This run uses the IHP SG13G2 PDK with a modified .lib file. The gates' delay, capacitance and power values were changed, so the results differ from those of the original IHP SG13G2. The other PDK files (.lef, .gds, wire RC) are unchanged.

$ cat config.mk
export PLATFORM = ihp-sg13g2
export DESIGN_NAME = fetch_queue
export DESIGN_NICKNAME = d
export VERILOG_FILES = /design/src/rtl/fetch_queue.sv
export SDC_FILE = /design/constraint.sdc
export NUM_CORES = 1
export LEC_CHECK = 0
export BUFFER_PORTS_ARGS = -buffer_cell sg13g2_buf_2
export CAP_MARGIN = 25
export CORE_ASPECT_RATIO = 1.25
export CORE_MARGIN = 30
export CORE_UTILIZATION = 25
export CTS_CLUSTER_DIAMETER = 50
export DETAILED_ROUTE_END_ITERATION = 6
export LIB_FILES = /design/modified/sg13g2_stdcell_typ_1p20V_25C.lib
export MAX_ROUTING_LAYER = Metal4
export SETUP_SLACK_MARGIN = 0.4
export SLEW_MARGIN = 10
export SYNTH_ARGS = -nofsm -noshare
export SYNTH_HDL_FRONTEND = slang
export SYNTH_SLANG_ARGS = --single-unit
$ cat constraint.sdc
create_clock -name clk -period 1 [get_ports clk]
set_input_delay 0.1 -clock clk [delete_from_list [all_inputs] [get_ports clk]]
set_output_delay 0.1 -clock clk [all_outputs]
set_load 0.01 [all_outputs]
$ cat src/rtl/fetch_queue.sv
// -----------------------------------------------------------------------------
// fetch_queue
//   Instruction buffer between the fetch stage and the decoder. It holds up to
//   DEPTH {inst, pc, pred} entries in a circular buffer and presents them in
//   order to decode. This lets fetch keep running while decode is stalled.
//   A flush discards every buffered entry.
//
// Handshake:
//   A transfer happens on a rising clk edge where valid & ready are both 1.
//   The producer holds its payload stable while valid=1 and ready=0. Ready
//   never depends on the same-side valid.
//     push = in_valid  & in_ready   (in_ready  = !full & !flush)
//     pop  = out_valid & out_ready  (out_valid = !empty)
//
// Ports:
//   clk, reset                 clock, synchronous active-high reset
//   flush                      drop all entries at this edge
//   in_valid/in_ready          fetch-side handshake
//   in_inst/in_pc/in_pred      fetched word, its PC, predicted-taken bit
//   out_valid/out_ready        decode-side handshake
//   out_inst/out_pc/out_pred   head entry; all zero while empty
//   count                      occupancy, 0..DEPTH
// -----------------------------------------------------------------------------
module fetch_queue #(
  parameter int INST  = 32,
  parameter int ADDR  = 32,
  parameter int DEPTH = 4
) (
  input  logic                       clk,
  input  logic                       reset,
  input  logic                       flush,
  input  logic                       in_valid,
  output logic                       in_ready,
  input  logic [INST-1:0]            in_inst,
  input  logic [ADDR-1:0]            in_pc,
  input  logic                       in_pred,
  output logic                       out_valid,
  input  logic                       out_ready,
  output logic [INST-1:0]            out_inst,
  output logic [ADDR-1:0]            out_pc,
  output logic                       out_pred,
  output logic [$clog2(DEPTH):0]     count
);

  localparam int AW = $clog2(DEPTH);
  localparam int PW = AW + 1;

  // Storage
  logic [INST-1:0] inst_q [DEPTH];
  logic [ADDR-1:0] pc_q   [DEPTH];
  logic            pred_q [DEPTH];

  // Pointers carry one extra wrap bit above the index.
  logic [PW-1:0] rd_ptr_q, rd_ptr_d;
  logic [PW-1:0] wr_ptr_q, wr_ptr_d;

  logic [AW-1:0] rd_idx, wr_idx;
  logic          empty, full;
  logic          push, pop;

  assign rd_idx = rd_ptr_q[AW-1:0];
  assign wr_idx = wr_ptr_q[AW-1:0];

  assign empty = (rd_ptr_q == wr_ptr_q);
  // Same slot index but a different lap: the writer is a full lap ahead.
  assign full  = (rd_idx == wr_idx) && (rd_ptr_q[AW] != wr_ptr_q[AW]);

  assign in_ready  = !full && !flush;
  assign out_valid = !empty;

  assign push = in_valid  && in_ready;
  assign pop  = out_valid && out_ready;

  // Modulo-2*DEPTH difference falls naturally out of the PW-bit subtraction.
  assign count = wr_ptr_q - rd_ptr_q;

  // Head read. Zeroed while empty so the decoder sees a quiet all-zero word.
  assign out_inst = empty ? '0   : inst_q[rd_idx];
  assign out_pc   = empty ? '0   : pc_q[rd_idx];
  assign out_pred = empty ? 1'b0 : pred_q[rd_idx];

  // Pointer next-state. Flush wins over any same-cycle push or pop.
  always_comb begin
    rd_ptr_d = rd_ptr_q;
    wr_ptr_d = wr_ptr_q;
    if (flush) begin
      rd_ptr_d = '0;
      wr_ptr_d = '0;
    end else begin
      if (pop)  rd_ptr_d = rd_ptr_q + PW'(1);
      if (push) wr_ptr_d = wr_ptr_q + PW'(1);
    end
  end

  always_ff @(posedge clk) begin
    if (reset) begin
      rd_ptr_q <= '0;
      wr_ptr_q <= '0;
      for (int i = 0; i < DEPTH; i++) begin
        inst_q[i] <= '0;
        pc_q[i]   <= '0;
        pred_q[i] <= 1'b0;
      end
    end else begin
      rd_ptr_q <= rd_ptr_d;
      wr_ptr_q <= wr_ptr_d;
      // Payload is only ever overwritten by a push. Pop and flush move
      // pointers only.
      if (push) begin
        inst_q[wr_idx] <= in_inst;
        pc_q[wr_idx]   <= in_pc;
        pred_q[wr_idx] <= in_pred;
      end
    end
  end

`ifndef SYNTHESIS
  a_no_push_full: assert property (@(posedge clk) disable iff (reset)
    !(push && full));
  a_no_pop_empty: assert property (@(posedge clk) disable iff (reset)
    !(pop && empty));
  a_count_range:  assert property (@(posedge clk) disable iff (reset)
    count <= PW'(DEPTH));
`endif

endmodule

$ cat ihp-sg13g2_excerpts/config.mk
# Excerpt of ihp-sg13g2/config.mk
# The design's config.mk overrides what is set with ?=.
export DONT_USE_CELLS += \
sg13g2_lgcp_1 \
sg13g2_sighold \
sg13g2_slgcp_1 \
sg13g2_dfrbp_2
export MIN_ROUTING_LAYER    ?= Metal2
export MAX_ROUTING_LAYER    ?= Metal5
$ cat ihp-sg13g2_excerpts/tech.lef
# Excerpt of ihp-sg13g2/lef/sg13g2_tech.lef
LAYER Metal1
  TYPE ROUTING ;
  DIRECTION HORIZONTAL ;
  PITCH 0.42 ;
  WIDTH 0.16 ;
END Metal1
LAYER Metal2
  TYPE ROUTING ;
  DIRECTION VERTICAL ;
  PITCH 0.48 ;
  WIDTH 0.20 ;
END Metal2
LAYER Metal3
  TYPE ROUTING ;
  DIRECTION HORIZONTAL ;
  PITCH 0.42 ;
  WIDTH 0.20 ;
END Metal3
LAYER Metal4
  TYPE ROUTING ;
  DIRECTION VERTICAL ;
  PITCH 0.48 ;
  WIDTH 0.20 ;
END Metal4
LAYER Metal5
  TYPE ROUTING ;
  DIRECTION HORIZONTAL ;
  PITCH 0.42 ;
  WIDTH 0.20 ;
END Metal5
# Excerpt of ihp-sg13g2/lef/sg13g2_stdcell.lef
SITE CoreSite
  CLASS CORE ;
  SIZE 0.48 BY 3.78 ;
END CoreSite
$ cat ihp-sg13g2_excerpts/setRC.tcl
# Excerpt of ihp-sg13g2/setRC.tcl
# kohm/um and pF/um, for estimates until the routed wires are extracted.
set_layer_rc -layer Metal2 -resistance 2.53519E-03 -capacitance 1.69121E-04
set_layer_rc -layer Metal3 -resistance 1.54329E-03 -capacitance 1.82832E-04
set_layer_rc -layer Metal4 -resistance 6.31424E-04 -capacitance 1.66454E-04
set_layer_rc -layer Metal5 -resistance 6.84051E-04 -capacitance 8.57431E-05
set_wire_rc -signal -resistance 2.07259E-03 -capacitance 1.73072E-04
set_wire_rc -clock -resistance 2.48603E-03 -capacitance 1.44812E-04
$ cat ihp-sg13g2_excerpts/modified/cells.lib
/* modified .lib (not the original values) */
/* An excerpt, not the whole library; the values are the modified ones that the flow read. Cells:
   for some kinds of gate, the type with the most instances after synthesis of the first run. Some
   cells of the worst setup path after layout of the first run are included. Some of that path's
   arcs have their delay table, with only the index points near the path's slews and loads. Further
   tables are examples, with their first few index points only. Everything else is left out. */
/* /design/modified/sg13g2_stdcell_typ_1p20V_25C.lib (modified) */
library (sg13g2_stdcell_typ_1p20V_25C) {
  delay_model : table_lookup;
  capacitive_load_unit (1,pf);
  leakage_power_unit : "1pW";
  time_unit : "1ns";
  voltage_unit : "1V";
  input_threshold_pct_fall : 50;
  input_threshold_pct_rise : 50;
  nom_voltage : 1.2;
  output_threshold_pct_fall : 50;
  output_threshold_pct_rise : 50;
  slew_lower_threshold_pct_fall : 20;
  slew_lower_threshold_pct_rise : 20;
  slew_upper_threshold_pct_fall : 80;
  slew_upper_threshold_pct_rise : 80;
  power_lut_template (POWER_7x7ds1) {
    variable_1 : input_transition_time;
    variable_2 : total_output_net_capacitance;
  }
  lu_table_template (TIMING_DELAY_7x7ds1) {
    variable_1 : input_net_transition;
    variable_2 : total_output_net_capacitance;
  }
  power_lut_template (passive_POWER_7x1ds1) {
    variable_1 : input_transition_time;
  }
  cell (sg13g2_a21oi_1) {
    area : 9.072;
    cell_leakage_power : 137.372;
    pin (Y) {
      direction : "output";
      function : "!((A1*A2)+B1)";
      max_capacitance : 0.3;
      timing () {
        related_pin : "A2";
        timing_sense : negative_unate;
        timing_type : combinational;
        cell_rise (TIMING_DELAY_7x7ds1) {
          index_1 ("0.0186, 0.0966, 0.174");
          index_2 ("0.001, 0.0234, 0.039");
          values ( \
            "0.036264, 0.123058, 0.182687", \
            "0.0548622, 0.14496, 0.204682", \
            "0.0660898, 0.163334, 0.223631" \
          );
        }
      }
    }
    pin (A1) {
      direction : "input";
      capacitance : 0.00295364;
    }
    pin (A2) {
      direction : "input";
      capacitance : 0.0029885;
    }
    pin (B1) {
      direction : "input";
      capacitance : 0.00282072;
    }
  }
  cell (sg13g2_and2_1) {
    area : 9.072;
    cell_leakage_power : 337.145;
    pin (X) {
      direction : "output";
      function : "(A*B)";
      max_capacitance : 0.3;
      timing () {
        related_pin : "A";
        timing_sense : positive_unate;
        timing_type : combinational;
        cell_rise (TIMING_DELAY_7x7ds1) {
          index_1 ("0.0186, 0.0966");
          index_2 ("0.001, 0.0234");
          values ( \
            "0.0371266, 0.0756459", \
            "0.0551528, 0.0942172" \
          );
        }
      }
    }
    pin (A) {
      direction : "input";
      capacitance : 0.00223745;
    }
    pin (B) {
      direction : "input";
      capacitance : 0.00223179;
    }
  }
  cell (sg13g2_buf_1) {
    area : 7.2576;
    cell_leakage_power : 137.896;
    pin (X) {
      direction : "output";
      function : "A";
      max_capacitance : 0.3;
      timing () {
        related_pin : "A";
        timing_sense : positive_unate;
        timing_type : combinational;
        cell_rise (TIMING_DELAY_7x7ds1) {
          index_1 ("0.0186, 0.0966, 0.174");
          index_2 ("0.001, 0.0234");
          values ( \
            "0.0263415, 0.061117", \
            "0.0439764, 0.0790908", \
            "0.0550076, 0.0905129" \
          );
        }
      }
    }
    pin (A) {
      direction : "input";
      capacitance : 0.00228602;
    }
  }
  cell (sg13g2_buf_2) {
    area : 9.072;
    pin (X) {
      direction : "output";
      function : "A";
      max_capacitance : 0.6;
      timing () {
        related_pin : "A";
        timing_sense : positive_unate;
        timing_type : combinational;
        cell_rise (TIMING_DELAY_7x7ds1) {
          index_1 ("0.0186, 0.0966, 0.174");
          index_2 ("0.001, 0.0468");
          values ( \
            "0.0297162, 0.0668871", \
            "0.0495595, 0.0873032", \
            "0.0623985, 0.100927" \
          );
        }
      }
    }
    pin (A) {
      direction : "input";
      capacitance : 0.00264545;
    }
  }
  cell (sg13g2_dfrbpq_1) {
    area : 48.9888;
    cell_leakage_power : 1153.77;
    pin (Q) {
      direction : "output";
      function : "IQ";
      max_capacitance : 0.3;
    }
    pin (CLK) {
      direction : "input";
      capacitance : 0.00210496;
      internal_power () {
        rise_power (passive_POWER_7x1ds1) {
          index_1 ("0.0186, 0.0966, 0.174");
          values ( \
            "0.0149132, 0.0143917, 0.0144273" \
          );
        }
      }
    }
    pin (D) {
      direction : "input";
      capacitance : 0.00107891;
    }
    pin (RESET_B) {
      direction : "input";
      capacitance : 0.00386586;
    }
    ff (IQ,IQN) {
      clear : "RESET_B'";
      clocked_on : "CLK";
      next_state : "D";
    }
  }
  cell (sg13g2_dfrbpq_2) {
    area : 50.8032;
    pin (Q) {
      direction : "output";
      function : "IQ";
      max_capacitance : 0.6;
      timing () {
        related_pin : "CLK";
        timing_sense : non_unate;
        timing_type : rising_edge;
        cell_rise (TIMING_DELAY_7x7ds1) {
          index_1 ("0.0186, 0.0966, 0.174");
          index_2 ("0.001, 0.0468, 0.078");
          values ( \
            "0.135658, 0.193788, 0.229071", \
            "0.166073, 0.224196, 0.259452", \
            "0.186879, 0.244989, 0.280212" \
          );
        }
      }
    }
    pin (CLK) {
      direction : "input";
      capacitance : 0.00211209;
    }
    pin (D) {
      direction : "input";
      capacitance : 0.00108169;
    }
    pin (RESET_B) {
      direction : "input";
      capacitance : 0.00389935;
    }
    ff (IQ,IQN) {
      clear : "RESET_B'";
      clocked_on : "CLK";
      next_state : "D";
    }
  }
  cell (sg13g2_inv_1) {
    area : 5.4432;
    cell_leakage_power : 86.9444;
    pin (Y) {
      direction : "output";
      function : "!(A)";
      max_capacitance : 0.3;
      timing () {
        related_pin : "A";
        timing_sense : negative_unate;
        timing_type : combinational;
        cell_rise (TIMING_DELAY_7x7ds1) {
          index_1 ("0.0186, 0.0966");
          index_2 ("0.001, 0.0234, 0.039");
          values ( \
            "0.0185082, 0.0764072, 0.115323", \
            "0.0358501, 0.114641, 0.155108" \
          );
        }
      }
    }
    pin (A) {
      direction : "input";
      capacitance : 0.00255203;
    }
  }
  cell (sg13g2_mux2_1) {
    area : 18.144;
    cell_leakage_power : 421.24;
    pin (X) {
      direction : "output";
      function : "(!S*A0)+(S*A1)";
      max_capacitance : 0.3;
      timing () {
        related_pin : "A0";
        timing_sense : positive_unate;
        timing_type : combinational;
        cell_rise (TIMING_DELAY_7x7ds1) {
          index_1 ("0.0186, 0.0966");
          index_2 ("0.001, 0.0234, 0.039");
          values ( \
            "0.0521009, 0.0986729, 0.127947", \
            "0.0755211, 0.122313, 0.15165" \
          );
        }
      }
      internal_power () {
        related_pin : "S";
        rise_power (POWER_7x7ds1) {
          index_1 ("0.0186, 0.0966");
          index_2 ("0.001, 0.0234");
          values ( \
            "0.0169736, 0.0176853", \
            "0.0168028, 0.0174784" \
          );
        }
      }
    }
    pin (A0) {
      direction : "input";
      capacitance : 0.00300299;
    }
    pin (A1) {
      direction : "input";
      capacitance : 0.00311538;
    }
    pin (S) {
      direction : "input";
      capacitance : 0.00545433;
    }
  }
  cell (sg13g2_nand3_1) {
    area : 9.072;
    cell_leakage_power : 128.162;
    pin (Y) {
      direction : "output";
      function : "!(A*B*C)";
      max_capacitance : 0.3;
      timing () {
        related_pin : "B";
        timing_sense : negative_unate;
        timing_type : combinational;
        cell_fall (TIMING_DELAY_7x7ds1) {
          index_1 ("0.0186, 0.0966, 0.174");
          index_2 ("0.001, 0.0234, 0.039");
          values ( \
            "0.032522, 0.115072, 0.171803", \
            "0.0483735, 0.13607, 0.193086", \
            "0.0588265, 0.155313, 0.213325" \
          );
        }
      }
    }
    pin (A) {
      direction : "input";
      capacitance : 0.00239021;
    }
    pin (B) {
      direction : "input";
      capacitance : 0.00249788;
    }
    pin (C) {
      direction : "input";
      capacitance : 0.00247271;
    }
  }
  cell (sg13g2_nor2_1) {
    area : 7.2576;
    pin (Y) {
      direction : "output";
      function : "!(A+B)";
      max_capacitance : 0.3;
      timing () {
        related_pin : "A";
        timing_sense : negative_unate;
        timing_type : combinational;
        cell_fall (TIMING_DELAY_7x7ds1) {
          index_1 ("0.0186, 0.0966");
          index_2 ("0.001, 0.0234");
          values ( \
            "0.0203691, 0.0620942", \
            "0.0416637, 0.0998301" \
          );
        }
      }
    }
    pin (A) {
      direction : "input";
      capacitance : 0.00273661;
    }
    pin (B) {
      direction : "input";
      capacitance : 0.00262715;
    }
  }
  cell (sg13g2_nor2b_1) {
    area : 9.072;
    cell_leakage_power : 156.31;
    pin (Y) {
      direction : "output";
      function : "!(A+!B_N)";
      max_capacitance : 0.3;
      internal_power () {
        related_pin : "B_N";
        rise_power (POWER_7x7ds1) {
          index_1 ("0.0186, 0.0966, 0.174");
          index_2 ("0.001, 0.0234");
          values ( \
            "0.00585023, 0.00607449", \
            "0.00571664, 0.0060037", \
            "0.00567193, 0.00593558" \
          );
        }
      }
    }
    pin (A) {
      direction : "input";
      capacitance : 0.00263113;
    }
    pin (B_N) {
      direction : "input";
      capacitance : 0.00203934;
    }
  }
  cell (sg13g2_o21ai_1) {
    area : 9.072;
    cell_leakage_power : 182.362;
    pin (Y) {
      direction : "output";
      function : "!((A1+A2)*B1)";
      max_capacitance : 0.3;
      timing () {
        related_pin : "A1";
        timing_sense : negative_unate;
        timing_type : combinational;
        cell_rise (TIMING_DELAY_7x7ds1) {
          index_1 ("0.0186, 0.0966");
          index_2 ("0.001, 0.0234");
          values ( \
            "0.0528048, 0.176665", \
            "0.0753252, 0.202265" \
          );
        }
      }
    }
    pin (A1) {
      direction : "input";
      capacitance : 0.00246123;
    }
    pin (A2) {
      direction : "input";
      capacitance : 0.00243864;
    }
    pin (B1) {
      direction : "input";
      capacitance : 0.00234303;
    }
  }
  cell (sg13g2_or2_1) {
    area : 9.072;
    cell_leakage_power : 236.684;
    pin (X) {
      direction : "output";
      function : "(A+B)";
      max_capacitance : 0.3;
      timing () {
        related_pin : "A";
        timing_sense : positive_unate;
        timing_type : combinational;
        cell_rise (TIMING_DELAY_7x7ds1) {
          index_1 ("0.0186, 0.0966");
          index_2 ("0.001, 0.0234");
          values ( \
            "0.0417114, 0.0905323", \
            "0.0692125, 0.118421" \
          );
        }
      }
    }
    pin (A) {
      direction : "input";
      capacitance : 0.00224656;
    }
    pin (B) {
      direction : "input";
      capacitance : 0.00209038;
    }
  }
  cell (sg13g2_tiehi) {
    area : 7.2576;
    cell_leakage_power : 85.3572;
    pin (L_HI) {
      direction : "output";
      function : "1";
    }
  }
  cell (sg13g2_xnor2_1) {
    area : 14.5152;
    cell_leakage_power : 336.947;
    pin (Y) {
      direction : "output";
      function : "!(A^B)";
      max_capacitance : 0.3;
      timing () {
        related_pin : "A";
        timing_sense : non_unate;
        timing_type : combinational;
        cell_rise (TIMING_DELAY_7x7ds1) {
          index_1 ("0.0186, 0.0966");
          index_2 ("0.001, 0.0234, 0.039");
          values ( \
            "0.0320937, 0.109985, 0.163045", \
            "0.0483433, 0.128964, 0.182239" \
          );
        }
      }
    }
    pin (A) {
      direction : "input";
      capacitance : 0.0053407;
    }
    pin (B) {
      direction : "input";
      capacitance : 0.00483389;
    }
  }
}
The following results are with the modified .lib, not the original.
The excerpt's cells in the synthesized netlist of the first run:

Instances and area
* nor2b_1: count 327, total area 2966.5 um^2
* dfrbpq_1: count 268, total area 13129.0 um^2
* mux2_1: count 261, total area 4735.6 um^2
* and2_1: count 65, total area 589.7 um^2
* buf_1: count 55, total area 399.2 um^2
* buf_2: count 11, total area 99.8 um^2
* nand3_1: count 10, total area 90.7 um^2
* nor2_1: count 7, total area 50.8 um^2
* xnor2_1: count 5, total area 72.6 um^2
* a21oi_1: count 5, total area 45.4 um^2
* inv_1: count 4, total area 21.8 um^2
* o21ai_1: count 3, total area 27.2 um^2
* or2_1: count 1, total area 9.1 um^2
* tiehi: count 1, total area 7.3 um^2
* other types (14): count 118, total area 3514.5 um^2
* total: count 1141, total area 25759.0 um^2

Worst setup path after layout of the first run, arc by arc:

With extracted wires. A load is pins plus wire; the timer also models wire resistance, so a delay can differ from the table's value at that load.

* path type: reg-to-reg
* clock arrival at the launching flip-flop: 0.1390 ns

Arcs
* dfrbpq_2: arc CLK -> Q, edges rise -> rise, input wire delay 0.0000 ns, input transition 0.0108 ns, load 0.0196 pF, arc delay 0.1561 ns
* xnor2_1: arc A -> Y, edges rise -> rise, input wire delay 0.0004 ns, input transition 0.0423 ns, load 0.0150 pF, arc delay 0.0861 ns
* buf_1: arc A -> X, edges rise -> rise, input wire delay 0.0002 ns, input transition 0.0876 ns, load 0.0042 pF, arc delay 0.0469 ns
* buf_1: arc A -> X, edges rise -> rise, input wire delay 0.0000 ns, input transition 0.0155 ns, load 0.0039 pF, arc delay 0.0301 ns
* buf_1: arc A -> X, edges rise -> rise, input wire delay 0.0000 ns, input transition 0.0135 ns, load 0.0060 pF, arc delay 0.0330 ns
* buf_1: arc A -> X, edges rise -> rise, input wire delay 0.0001 ns, input transition 0.0177 ns, load 0.0033 pF, arc delay 0.0297 ns
* buf_1: arc A -> X, edges rise -> rise, input wire delay 0.0000 ns, input transition 0.0124 ns, load 0.0088 pF, arc delay 0.0370 ns
* buf_1: arc A -> X, edges rise -> rise, input wire delay 0.0002 ns, input transition 0.0234 ns, load 0.0047 pF, arc delay 0.0331 ns
* buf_1: arc A -> X, edges rise -> rise, input wire delay 0.0000 ns, input transition 0.0151 ns, load 0.0054 pF, arc delay 0.0324 ns
* buf_1: arc A -> X, edges rise -> rise, input wire delay 0.0001 ns, input transition 0.0165 ns, load 0.0040 pF, arc delay 0.0305 ns
* buf_2: arc A -> X, edges rise -> rise, input wire delay 0.0000 ns, input transition 0.0137 ns, load 0.0093 pF, arc delay 0.0352 ns
* buf_2: arc A -> X, edges rise -> rise, input wire delay 0.0002 ns, input transition 0.0158 ns, load 0.0092 pF, arc delay 0.0356 ns
* buf_1: arc A -> X, edges rise -> rise, input wire delay 0.0002 ns, input transition 0.0157 ns, load 0.0037 pF, arc delay 0.0299 ns
* buf_1: arc A -> X, edges rise -> rise, input wire delay 0.0000 ns, input transition 0.0131 ns, load 0.0034 pF, arc delay 0.0288 ns
* buf_1: arc A -> X, edges rise -> rise, input wire delay 0.0000 ns, input transition 0.0124 ns, load 0.0046 pF, arc delay 0.0305 ns
* nand3_1: arc B -> Y, edges rise -> fall, input wire delay 0.0000 ns, input transition 0.0148 ns, load 0.0088 pF, arc delay 0.0603 ns
* a21oi_1: arc A2 -> Y, edges fall -> rise, input wire delay 0.0002 ns, input transition 0.0594 ns, load 0.0057 pF, arc delay 0.0645 ns
* nor2_1: arc A -> Y, edges rise -> fall, input wire delay 0.0001 ns, input transition 0.0494 ns, load 0.0036 pF, arc delay 0.0344 ns

* arrival: 0.9750 ns
* required time: 1.0452 ns
* setup slack: 0.0702 ns

The following results are with the modified .lib, not the original.
==> metrics, run 1 <==
Max Fanout on Critical Path 3; TAP cells 0; WL Metal2 27,800 um; Pre-antenna DRT Iters 4; worst reg2reg path depth 17; outcome finished clean; dpl cells 1,601; top sig layer Metal4; CTS Sinks 268; ys flop type dfrbpq_1; 1st-iter DRT viols 359; library cells used by synthesis 28; CP arrival 970 ps; Clock Tree Buf Depth 3; total CTS buffers 56; Core Area 102,000 um^2; CTS tree done; DPL Wire Length 39,200 um; Non-Filler Instances 1,775; required time worst endpoint 1050 ps; chip width 347 um; gr usage total 6.55%; clock skew 4.87 ps; DP Area 29,000 um^2; Hold WC Path Type in -> reg; drt drc 0; post-synthesis sequential area ratio 51.0%; Slew @ Worst Pin 212 ps; Final Util 34.4%; crit path capture type flip-flop; largest net degree at the start of global routing 9; post-route ant nets 0; leakage 6.62 uW; CTS root buf buf_16; gr ovfl total 0; Post-Syn Area 25,800 um^2; wire per inst 30.2 um; port bufs 139; synth warn 1; P&R area growth vs syn 35.8%; Max Slew Vio Count 0; die area 145,000 um^2; layout cell share with drive strength beyond 1 21.3%; global-route wire length before repair 79,800 um; nets 1,817; final setup margin 70.2 ps; gpl congestion 0.630; Die Y 419 um; most common cell after layout, fill and taps aside nor2b_1; crit path time final 930 ps; Initial Util 25.3%; Synth Area per Inst 22.6 um^2; Reg clk slew, reported paths 10 ps; # IOs 140; Synth Instances 1,141; initial antenna violation count 0; std cell rows 94; most frequent cells in the layout nor2b_1 (326), tiehi (268), mux2_1 (261), dfrbpq_1 (260), buf_2 (174); Setup Viol. Count Final 0; H-tree depth 3; worst-skew pair later-pin latency 140 ps; Design Area, Final 35,000 um^2; worst slack at placement 77.0 ps; number of global-route vias before repair 10,700; Vias/cell 5.40; Filler cells 6,362; routed wl Metal3 25,000 um; WL Metal4 703 um; Fmax 1080 MHz; vias 9,586; Pwr Density 1220 nW/um^2; cts hold-fix bufs 0; hold path cells 3; max cap viols 0; routed wire length 53,500 um; FF+latch count, synth 268; final hold violations 0; slew margin rel. 91.5%; max-fanout violation count 0; Startpoint Class flip-flop; RSZ-0062 raised after global routing yes; ant diodes 0; VDD IR-drop max 10,400 uV; Final period util 93.0%; Crit Path Category reg -> reg; Setup TNS 0 ps
cells by family after synthesis:
group	synth area share [%]
AND/OR/NAND/NOR	15.0
other	0.0282
multiplexers	28.0
flip-flops	51.0
XOR/XNOR	0.394
AO/OA/AOI/OAI	0.373
buffers and inverters	5.22
per-stage QoR:
| step | hold slack, ps | total power (uW) |
|---|---|---|
| floorplan | 173 | 21500 |
| global placement | 224 | 21900 |
| detailed placement | 228 | 21900 |
| CTS | 37.7 | 42600 |
| global route | 47.6 | 43400 |
| finish | 83.2 | 42700 |
where the power goes:
group / switching (uW) / internal, uW
registers: 54.0 / 20000
logic: 682 / 1680
clock network: 3640 / 16600
total: 4380 / 38300
path summary, 6_finish.rpt:
path	end	slack, ps	start
min reg2reg	rd_ptr_q[2]	250	rd_ptr_q[2]
max reg2reg	wr_ptr_q[2]	70	wr_ptr_q[1]
max	wr_ptr_q[2]	70	wr_ptr_q[1]
min	wr_ptr_q[1]	80	in_valid
final cells by class:
cell class	instances	area, um^2	share of cell area [%]
inverters	5	39.9	0.114
clock inverters	11	98.0	0.280
multi-input cells	770	11300	32.4
flip-flops and latches	268	13100	37.6
tie cells	268	1950	5.56
clock buffers	75	2830	8.10
repair buffers	378	5610	16.0
registers in the layout, indices dropped and copies added (netlist names), named ones only:
signal and cells:
pc_q 128, wr_ptr_q 3, rd_ptr_q 3, pred_q 4, inst_q 128
worst max-delay path: stages, from the launching register on:
cell and delay, ps:
dfrbpq_2 160, xnor2_1 90, buf_1 50, buf_1 30
buf_1 30, buf_1 30, buf_1 40, buf_1 30
buf_1 30, buf_1 30, buf_2 40, buf_2 40
buf_1 30, buf_1 30, buf_1 30, nand3_1 60
a21oi_1 60, nor2_1 30
repair_timing:
item | in CTS | in global routing
pin swaps | 13 | 18
cloned | 0 | 0
endpoints found under the setup margin | 338 | 338
resized for setup | 209 | 50
setup buffers | 73 | 15
layer usage:
metal	vias to the layer above	GRT usage [%]
Metal2	4316	11.2
Metal5	-	-
Metal3	98	8.07
Metal4	0	0.0432
Metal1	5172	-
synthesized netlist by cell type, types with 6 or more instances:
cell type	instances	area share [%]
mux4_1	65	9.6
buf_2	11	0.39
buf_1	55	1.5
nor2b_1	327	12
buf_8	20	1.8
buf_16	6	1.1
nand3_1	10	0.35
dfrbpq_1	268	51
mux2_1	261	18
and2_1	65	2.3
nor2_1	7	0.20
Power figures use the tool's default switching activity.
==> run 2: changes to the inputs <==
- PLACE_DENSITY: unset -> 0.42
The following results are with the modified .lib, not the original.
==> run 2 against run 1 <==
  * Clock-buffer cell count grew 18
  * Routed wire length grew 7.2%
  * Sequential power is essentially flat
  * Fmax grew 11%
  * Worst hold slack gained 6.7 ps
  * Worst setup slack gained 94 ps
  * Clock skew is essentially flat
  * Largest cell class unchanged
==> metrics, run 2 (synthesis gave the netlist of run 1 again) <==
Reg-to-Reg Start rd_ptr_q[2] (was wr_ptr_q[1]); Fmax 1200 MHz (was 1080 MHz); Setup TNS 0 ps (unchanged); routed wire length 57,400 um (was 53,500 um); nets 1,849 (was 1,817); gr ovfl total 0 (unchanged); Hold WC Path Type in -> reg (unchanged); CP arrival 740 ps (was 970 ps); clock share of power 50.7% (was 47.5%); die area 145,000 um^2 (unchanged); gpl congestion 0.634 (was 0.630); Vias/cell 5.31 (was 5.40); max-fanout violation count 0 (unchanged); Final period util 83.6% (was 93.0%); P&R area growth vs syn 42.6% (was 35.8%); CTS tree done (unchanged); clock skew 4.95 ps (was 4.87 ps); number of global-route vias before repair 10,800 (was 10,700); max cap viols 0 (unchanged); Max Slew Vio Count 0 (unchanged); Pwr Density 1250 nW/um^2 (was 1220 nW/um^2); worst hold slack 89.9 ps (was 83.2 ps); Logic pwr share 5.5% (about the same); Initial Util 25.3% (unchanged); Net Sw Frac 10.5% (was 10.3%); Top Registers inst_q (128), pc_q (128), pred_q (4) (unchanged); cell internal pwr 40,900 uW (was 38,300 uW); crit path time final 836 ps (was 930 ps); TAP cells 0 (unchanged); crit path capture type output pin (was flip-flop); Clock Tree Buf Depth 3 (unchanged); VDD IR-drop max 33,500 uV (was 10,400 uV); post-route ant nets 0 (unchanged); largest net degree at the start of global routing 9 (unchanged); total CTS buffers 62 (was 56); leakage 6.49 uW (was 6.62 uW); port bufs 139 (unchanged); layout cell share with drive strength beyond 1 22.6% (was 21.3%); Reg clk slew, reported paths 10 ps (about the same); most common cell after layout, fill and taps aside nor2b_1 (unchanged); Startpoint Class flip-flop (unchanged); CTS Sinks 268 (unchanged); Slew @ Worst Pin 217 ps (was 212 ps); min-delay src out_ready (was in_valid); CTS root buf buf_16 (unchanged); DPL Wire Length 41,300 um (was 39,200 um); outcome finished clean (unchanged); H-tree depth 3 (unchanged); drt drc 0 (unchanged); std cell rows 94 (unchanged); vias 9,675 (was 9,586); final hold violations 0 (unchanged); hold path cells 3 (unchanged); Sequential Power Share 43.8% (was 47.0%); required time worst endpoint 900 ps (was 1050 ps); 1st-iter DRT viols 265 (was 359); Crit Path Category reg -> out (was reg -> reg); global-route wire length before repair 82,900 um (was 79,800 um); Sw Pwr 4800 uW (was 4380 uW); gr usage total 6.94% (was 6.55%); most frequent cells in the layout nor2b_1 (326), tiehi (268), mux2_1 (261), dfrbpq_1 (260), buf_2 (153) (was nor2b_1 (326), tiehi (268), mux2_1 (261), dfrbpq_1 (260), buf_2 (174)); initial antenna violation count 0 (unchanged); Pre-antenna DRT Iters 4 (unchanged); Max Fanout on Critical Path 3 (unchanged); cts hold-fix bufs 0 (unchanged); # IOs 140 (unchanged); Die Y 419 um (unchanged); worst-skew pair later-pin latency 150 ps (was 140 ps); slew margin rel. 91.3% (was 91.5%); wire per inst 31.5 um (was 30.2 um); setup slack, reg-to-reg 170 ps (was 70 ps); worst reg2reg path depth 12 (was 17); RSZ-0062 raised after global routing yes (unchanged); Setup Viol. Count Final 0 (unchanged); FF-to-FF End pc_q[1][9] (was wr_ptr_q[2]); ant diodes 0 (unchanged); chip width 347 um (unchanged); Core Area 102,000 um^2 (unchanged)
-- run 2: cell type report --
cell class / instances / area (um^2)
Timing Repair Buffer: 404 / 6850
Multi-Input combinational cell: 770 / 11300
Tie cell: 268 / 1950
Fill cell: 6333 / 65100
Clock buffer: 93 / 3300
Sequential cell: 268 / 13100
Inverter: 5 / 39.9
Clock inverter: 13 / 112
-- run 2: worst max path at each step --
stage / slack (ps) / to / cells after the start / from
2_1_floorplan: 310 / inst_q[0][0] / 9 / rd_ptr_q[0]
3_5_place_dp: 140 / pc_q[1][5] / 6 / rd_ptr_q[0]
5_1_grt: 100 / out_pc[8] / 7 / wr_ptr_q[2]
6_report: 160 / in_ready / 9 / wr_ptr_q[2]
4_1_cts: 150 / out_pc[11] / 6 / flip-flop
3_3_place_gp: 130 / pc_q[3][3] / 6 / rd_ptr_q[0]
-- run 2: worst max-delay path: stages (launching register included) --
cell	delay [ps]
dfrbpq_2	150
xnor2_1	80
buf_1	50
buf_1	30
buf_1	30
buf_1	30
buf_1	40
nor3_2	100
nor2_1	40
buf_2	40
-- run 2: power by group through the flow --
stage	sequential, uW	combinational, uW	clock, uW
floorplan	20100	1390	0
global placement	20100	1830	0
detailed placement	20100	1820	0
CTS	20100	2260	23400
global route	20100	2660	23800
finish	20100	2500	23200
-- run 2: what timing repair did --
item | 4_1_cts | 5_1_grt
setup endpoints to repair | 338 | 338
pin swaps | 38 | 15
resized for setup | 200 | 116
setup buffers | 49 | 53
-- run 2: metal layers --
layer	track usage, %	wire, um	vias up
Metal5	-	0	-
Metal2	11.8	30200	4328
Metal1	-	-	5256
Metal4	0	524	0
Metal3	8.59	26700	91
-- run 2: through the flow --
stage | instance area [um^2] | total power [uW] | util, % | instances | worst slack [ps]
2_1_floorplan | 27900 | 21500 | - | 1408 | 310
3_3_place_gp | 29200 | 22000 | 28.7 | 1613 | 127
3_5_place_dp | 29200 | 21900 | 28.7 | 1613 | 137
4_1_cts | 35000 | 45700 | 34.4 | 1768 | 147
5_1_grt | 36700 | 46500 | 36.1 | 1821 | 102
6_report | 36700 | 45700 | 36.1 | 1821 | 164
